--- config.mk ---
export PLATFORM = asap7
export DESIGN_NAME = idecode
export DESIGN_NICKNAME = d
export VERILOG_FILES = /design/src/rtl/idecode.sv
export SDC_FILE = /design/constraint.sdc
export NUM_CORES = 2
export LEC_CHECK = 0
export BUFFER_PORTS_ARGS = -buffer_cell BUFx2_ASAP7_75t_R
export CAP_MARGIN = 20
export CORE_UTILIZATION = 60
export CORNER = TC
export CTS_CLUSTER_SIZE = 20
export DETAILED_ROUTE_END_ITERATION = 16
export PLACE_DENSITY = 0.81
export SYNTH_ARGS = -nofsm -noshare
export SYNTH_HDL_FRONTEND = slang
export SYNTH_SLANG_ARGS = --single-unit
--- constraint.sdc ---
# times in ps, capacitances in fF
create_clock -name clk -period 5680 [get_ports clk]
set_input_delay 284 -clock clk [delete_from_list [all_inputs] [get_ports clk]]
set_output_delay 284 -clock clk [all_outputs]
set_load 5 [all_outputs]
--- src/rtl/idecode.sv ---
// rtl/idecode.sv - MIPS instruction-decode stage: register file, control decode, ID/EX latch
module idecode (
   input  logic        clk,
   input  logic        rst,
   input  logic [31:0] IF_ID_instr,
   input  logic [31:0] IF_ID_npc,
   input  logic        EX_MEM_PCSrc,
   input  logic        MEM_WB_RegWrite,
   input  logic [4:0]  MEM_WB_Writereg,
   input  logic [31:0] WB_mux5_writedata,
   output logic [1:0]  ID_EX_wb_ctlout,
   output logic [2:0]  ID_EX_m_ctlout,
   output logic [3:0]  ID_EX_ex_ctlout,
   output logic [31:0] ID_EX_npc,
   output logic [31:0] ID_EX_readdat1,
   output logic [31:0] ID_EX_readdat2,
   output logic [31:0] ID_EX_sign_ext,
   output logic [4:0]  ID_EX_instr_2016,
   output logic [4:0]  ID_EX_instr_1511
);

   localparam logic [5:0] OP_RTYPE = 6'h00;
   localparam logic [5:0] OP_LW    = 6'h23;
   localparam logic [5:0] OP_SW    = 6'h2B;
   localparam logic [5:0] OP_BEQ   = 6'h04;

   logic [5:0]  opcode;
   logic [4:0]  rs;
   logic [4:0]  rt;
   logic [4:0]  rd;
   logic [15:0] imm;

   assign opcode = IF_ID_instr[31:26];
   assign rs     = IF_ID_instr[25:21];
   assign rt     = IF_ID_instr[20:16];
   assign rd     = IF_ID_instr[15:11];
   assign imm    = IF_ID_instr[15:0];

   logic [31:0] regs_q [0:31];
   logic        wr_en;

   // r0 is hard-wired to zero, so a write aimed at it is treated as no write at all
   assign wr_en = MEM_WB_RegWrite && (MEM_WB_Writereg != 5'd0);

   // Register file write port; reset wipes every entry and drops any pending write
   always_ff @(posedge clk or posedge rst) begin
      if (rst) begin
         for (int i = 0; i < 32; i++) begin
            regs_q[i] <= '0;
         end
      end else if (wr_en) begin
         regs_q[MEM_WB_Writereg] <= WB_mux5_writedata;
      end
   end

   logic [31:0] rdat1_d;
   logic [31:0] rdat2_d;

   // Read ports with write-through so a same-cycle WB write is visible to decode
   always_comb begin
      rdat1_d = '0;
      rdat2_d = '0;
      if (rs != 5'd0) begin
         rdat1_d = (wr_en && (MEM_WB_Writereg == rs)) ? WB_mux5_writedata : regs_q[rs];
      end
      if (rt != 5'd0) begin
         rdat2_d = (wr_en && (MEM_WB_Writereg == rt)) ? WB_mux5_writedata : regs_q[rt];
      end
   end

   logic [1:0] wb_d;
   logic [2:0] m_d;
   logic [3:0] ex_d;

   // Opcode to control groups; a taken branch squashes the controls but not the data
   always_comb begin
      wb_d = 2'b00;
      m_d  = 3'b000;
      ex_d = 4'b0000;
      case (opcode)
         OP_RTYPE: begin wb_d = 2'b10; m_d = 3'b000; ex_d = 4'b1100; end
         OP_LW:    begin wb_d = 2'b11; m_d = 3'b010; ex_d = 4'b0001; end
         OP_SW:    begin wb_d = 2'b00; m_d = 3'b001; ex_d = 4'b0001; end
         OP_BEQ:   begin wb_d = 2'b00; m_d = 3'b100; ex_d = 4'b0010; end
         default:  begin wb_d = 2'b00; m_d = 3'b000; ex_d = 4'b0000; end
      endcase
      if (EX_MEM_PCSrc) begin
         wb_d = 2'b00;
         m_d  = 3'b000;
         ex_d = 4'b0000;
      end
   end

   logic [31:0] sext_d;
   assign sext_d = {{16{imm[15]}}, imm};

   logic [1:0]  wb_q;
   logic [2:0]  m_q;
   logic [3:0]  ex_q;
   logic [31:0] npc_q;
   logic [31:0] rdat1_q;
   logic [31:0] rdat2_q;
   logic [31:0] sext_q;
   logic [4:0]  rt_q;
   logic [4:0]  rd_q;

   // ID/EX pipeline latch; no stall, so it loads every cycle
   always_ff @(posedge clk or posedge rst) begin
      if (rst) begin
         wb_q    <= '0;
         m_q     <= '0;
         ex_q    <= '0;
         npc_q   <= '0;
         rdat1_q <= '0;
         rdat2_q <= '0;
         sext_q  <= '0;
         rt_q    <= '0;
         rd_q    <= '0;
      end else begin
         wb_q    <= wb_d;
         m_q     <= m_d;
         ex_q    <= ex_d;
         npc_q   <= IF_ID_npc;
         rdat1_q <= rdat1_d;
         rdat2_q <= rdat2_d;
         sext_q  <= sext_d;
         rt_q    <= rt;
         rd_q    <= rd;
      end
   end

   assign ID_EX_wb_ctlout  = wb_q;
   assign ID_EX_m_ctlout   = m_q;
   assign ID_EX_ex_ctlout  = ex_q;
   assign ID_EX_npc        = npc_q;
   assign ID_EX_readdat1   = rdat1_q;
   assign ID_EX_readdat2   = rdat2_q;
   assign ID_EX_sign_ext   = sext_q;
   assign ID_EX_instr_2016 = rt_q;
   assign ID_EX_instr_1511 = rd_q;

endmodule

---- Word level (Yosys, flattened, before mapping) ----
Index checks and enable logic that the tools add are counted.
operators by class
  equal/unequal tests ..................... 5
  bitwise logic cells ..................... 3
  shifts and indexed selects .............. 0
  add/subtract/negate cells ............... 0
  multiply operators ...................... 0
  reductions and logical operators ........ 9
  div/mod/pow operators ................... 0
  multiplexer cells ....................... 19
  order comparisons ....................... 4
operators with widths
  operator                                                                      number
  1024-bit bitwise mux                                                          1
  32-bit binary-select mux with 5-bit select                                    2
  32-bit 2-to-1 mux                                                             9
  32-bit demux with 5-bit select                                                1
  6-bit greater-or-equal comparator, second input constant                      3
  5-bit inverter with 6-bit output                                              3
  5-bit nonzero test                                                            3
  6-bit equality test, second input constant                                    2
  4-bit one-hot mux with 3 select lines                                         1
  5-bit equality test                                                           2
  3-bit one-hot mux with 3 select lines                                         1
  6-bit by 3-bit equality test with 1-bit output, second input constant         1
  6-bit zero test                                                               1
  6-bit by 1-bit less-than comparator with 1-bit output, second input constant  1
  1-bit logical AND                                                             4
  4-bit 2-to-1 mux                                                              1
  2-bit one-hot mux with 2 select lines                                         1
  3-bit 2-to-1 mux                                                              1
  2-bit 2-to-1 mux                                                              1
  2-bit OR reduction                                                            1
storage, ports and cells
  flip-flop bits (word level) ............. 1155
  bits in latches ......................... 0
  input bits .............................. 105
  memories ................................ 0
  logic and storage cells ................. 81
  output and inout port bits .............. 147
  memory bits (read-only) ................. 0
  RAM bits ................................ 0

---- Logic depth before layout (Yosys ltp) ----
  word-level depth ........................ 6
  gate-level depth with buffers ........... 10
  mapped depth without buffers ............ 6

---- Worst setup path before layout ----
Ideal clock, no wire load.
  path kind ............................... input to register
  start point ............................. in MEM_WB_Writereg[0]
  end point ............................... reg rdat2_q[13], in the netlist ID_EX_readdat2[13]
  setup slack ............................. 5142.2 ps
  cell stages on the path ................. 9
  library setup time ...................... 21.3 ps
  data required time ...................... 5658.7 ps
  path buffers ............................ 3
  arrival time ............................ 516.5 ps
  cell sequence ........................... BUFx3 > OR5x1 > AND2x2 > AND4x1 > BUFx3 > NOR2x1 > BUFx3 > AND3x1 > AO221x1
on the way
  cells in the longest elaborated chain, start to end .. 5
  elaborated cells on any way between the ends .. 6
  classes of those cells .................. 1 x eq/ne; 2 x mux; 3 x reduce/logical
ends and longest elaborated chain
  item                  RTL line  RTL
  start, declared       9         input logic [4:0] MEM_WB_Writereg,
  5-bit nonzero test    43        assign wr_en = MEM_WB_RegWrite && (MEM_WB_Writereg != 5'd0);
  1-bit logical AND     43
  1-bit logical AND *   67        rdat2_d = (wr_en && (MEM_WB_Writereg == rt)) ? WB_mux5_writedata : regs_q[rt];
  32-bit 2-to-1 mux *   67
  32-bit 2-to-1 mux *   66        if (rt != 5'd0) begin
  via rdat2_d[13]       57        logic [31:0] rdat2_d;
  end signal, assigned  125       rdat2_q <= rdat2_d;
  end, declared         102       logic [31:0] rdat2_q;
The timed path passes the listed nets; every way through them passes the cells marked *.
A chain may end at the register's enable or synchronous reset.

---- Final worst setup path ----
  start point ............................. in IF_ID_instr[23]
  end point ............................... reg rdat1_q[6], in the netlist ID_EX_readdat1[6]
on the way
  cells in the longest elaborated chain, start to end .. 6
  elaborated cells on any way between the ends .. 9
  classes of those cells .................. 1 x eq/ne; 5 x mux; 1 x bitwise; 2 x reduce/logical
ends and longest elaborated chain
  item                                                    RTL line  RTL
  start, declared                                         5         input logic [31:0] IF_ID_instr,
  5-bit inverter with 6-bit output (implied by the code)  64        rdat1_d = (wr_en && (MEM_WB_Writereg == rs)) ? WB_mux5_writedata : regs_q[rs];
  32-bit binary-select mux with 5-bit select              64
  32-bit 2-to-1 mux (implied by the code) (2 in a row)    64
  32-bit 2-to-1 mux                                       64
  32-bit 2-to-1 mux *                                     63        if (rs != 5'd0) begin
  via rdat1_d[6]                                          56        logic [31:0] rdat1_d;
  end signal, assigned                                    124       rdat1_q <= rdat1_d;
  end, declared                                           101       logic [31:0] rdat1_q;
The timed path passes the listed nets; every way through them passes the cells marked *. The select of a mux whose other input is x is not followed.

==> results_dict.tcl <==
set metrics [dict create \
    synth_top_flop_cell "DFFASRHQNx1" \
    wirelength_um 31690 \
    ctsResizeCount 0 \
    cts_sinks 1115 \
    irDropWorstVdd_v 0.0002888 \
    areaGrowthSynthToFinish_pct 5.968 \
    clock-root-buffer "BUFx8" \
    grt_pass1_vias 67170 \
    synth_commonest_cells "NAND2x1, DFFASRHQNx1, OA21x2" \
    worst_pin_slew_ps 358.8 \
    grt_usage_pct 20.39 \
    leakagePower_uw 0.7140 \
    fin_crit_sh_pct 13.44 \
    synthTopCellsByArea "DFFASRHQNx1, NAND2x1, OA21x2, OA211x2, AO21x1" \
    grt_pass1_wl_um 44160 \
    die_area_sq_um 1808 \
    first_iter_violations 3042 \
    yosysMostFrequentCell "NAND2x1" \
    yosysTopAreaCell "DFFASRHQNx1" \
    cts_tree "done" \
    finalCriticalPeriod_ps 763.5 \
    firstDrtPassIters 9 \
    drive_gt1_share_pct 31.84 \
    ys_ff_latch 1115 \
    overflow 0 \
    max-slew-margin-rel_pct -12.13 \
    final_cells 8567 \
    final.setup_skew_ps 12.29 \
    hold_path_class "reg -> reg" \
    die_x_um 42.52 \
    hold_viol_final 0 \
    cts-htree-levels 3 \
    start_util_pct 60.55 \
    clk_latency_ps 115 \
    hold_path_depth 2 \
    antennaDiodeCount 0 \
    crit_arrival_ps 864 \
    status "complete, but fails checks" \
    syn_area_sq_um 985.3 \
    cellPowerDensity_nw_per_um2 678.3 \
    cap_violations 0 \
    io_pins 252 \
    synthDominantCellAreaShare_pct 42.90 \
    hold_end "regs_q[862]" \
    regToRegSetupSlack_ps 5393 \
    syn_inst 7359 \
    cp-start-kind "input port" \
    core_sq_um 1627 \
    yosysUniqueCellTypes 40 \
    num_rows 149 \
    clock_path_buffers 3 \
    violations "slew limit" \
    rsz0062_at_grt "no" \
    setup_viol 0 \
    place.gp.congestion 0.6223 \
    final_nets 8272 \
    timing_worst_setup_path_type "in -> reg" \
    drc 0 \
    vias 79490 \
    hold_ws_ps 70.16 \
    cts_hold_buffers 0 \
    path_max_fanout 65 \
    setup_tns_ps 0 \
    r2r-start "regs_q[662]" \
    fillerInstances 8519 \
    via_per_inst 9.279 \
    required_ps 5781 \
    r2r_cells 6 \
    wl_per_cell_um 3.699 \
    avgSynthCellArea_sq_um 0.1339 \
    async_reset_ff_share_pct 100.0 \
    endpoint_kind "register" \
    ys_seq_area_share_pct 42.90 \
    min-delay-start "regs_q[862]" \
    maxSlewViolCount 111 \
    dp_hpwl_um 17700 \
    cts_made_buffers 67 \
    drtAntennaViolNets 0 \
    fp.dieH_um 42.52 \
    dp.cells 8471 \
    path_clk_slew_ps 15 \
    grt_max_degree 134 \
    timing.fmax_mhz 1310 \
    io_buffers 251 \
    reg2reg_to "ID_EX_readdat2[22]" \
    yosys_warnings 1 \
    cts_setup_buffers 0 \
]
-- routing by layer --
layer / vias up / wire length, um / share of wire, % / global-route usage [%]
M1: 25510 / - / - / -
M6: 12 / 147 / 0.46 / 0.3038
M4: 1150 / 7506 / 24 / 10.47
M5: 122 / 1421 / 4.5 / 5.229
M7: - / 54 / 0.17 / 0.2905
M2: 42500 / 7836 / 25 / 44.79
M3: 10200 / 14720 / 46 / 40.14
-- critical path: stages --
cell and delay (ps):
BUFx2 26, BUFx10 36, INVx2 102, AND2x2 87, BUFx3 79, OA211x2 68
OR5x1 44, OA211x2 37, OR3x1 28
-- sequential cells by signal, summed over array words and instances, names as in the netlist, 2 cells and up --
signal	count
regs_q	992
ID_EX_npc	32
ID_EX_readdat1	32
ID_EX_readdat2	32
ID_EX_sign_ext	15
ID_EX_instr_2016	5
ID_EX_m_ctlout	3
ID_EX_ex_ctlout	2
-- through the flow --
step	worst slack, ps	util [%]	power (uW)	instance area, sq um
detailed placement	4834	62.66	535.0	1020
finish	4917	64.17	708.2	1044
CTS	4946	64.17	701.1	1044
global route	4928	64.17	721.9	1044
floorplan	2261	-	522.2	1034
global placement	4838	62.66	531.6	1020
-- cells by family (layout without fill, tap and decap cells) --
group / after synthesis / in the layout / share of synthesized area, %
AOI/OAI and AO/OA: 2835 / 2835 / 30.33
xor gates and xnor gates: 10 / 10 / 0.1628
buffers and inverters: 1407 / 1128 / 8.754
DFF: 1115 / 1115 / 42.90
other: 1 / 1115 / 0.004439
and+or+nand+nor: 1991 / 1991 / 17.85
-- cell usage in the layout, fill, tap and decap left out, drive strengths merged, types with 56 or more instances in the layout --
cell type	netlist	routed
OR3	136	136
AND3	56	56
AO21	728	728
OA211	709	709
OR2	64	64
BUF	752	465
NAND2	1383	1383
OA21	1113	1113
NOR2	91	91
AND2	193	193
DFFASRHQN	1115	1115
INV	655	661
AO221	69	69
TIEHI	1	1115
-- power breakdown --
group	total [uW]	internal [uW]	switching [uW]
sequential	312	271	40.0
clock	171	86.1	85.1
combinational	225	120	105
-- cell type report --
type | instances | area [sq um] | area share (%)
Timing Repair Buffer | 377 | 31.94 | 3.060
Inverter | 655 | 28.93 | 2.770
Tie cell | 1115 | 48.77 | 4.671
Clock inverter | 8 | 1.443 | 0.1382
Multi-Input combinational cell | 4836 | 476.3 | 45.62
Sequential cell | 1115 | 422.7 | 40.48
Tap cell | 373 | 10.88 | 1.042
Clock buffer | 88 | 23.14 | 2.216
-- how the worst max path moves through the flow --
stage / slack (ps) / to / startpoint / cells past startpoint
finish: 4917 / ID_EX_readdat1[6] / IF_ID_instr[23] / 9
global route: 4928 / regs_q[365] / MEM_WB_Writereg[1] / 10
CTS: 4946 / regs_q[365] / MEM_WB_Writereg[1] / 10
floorplan: 2261 / ID_EX_ex_ctlout[0] / rst / 1
global placement: 4838 / regs_q[365] / MEM_WB_Writereg[1] / 10
detailed placement: 4834 / regs_q[365] / MEM_WB_Writereg[1] / 10
(Power assumes the default switching activity.)
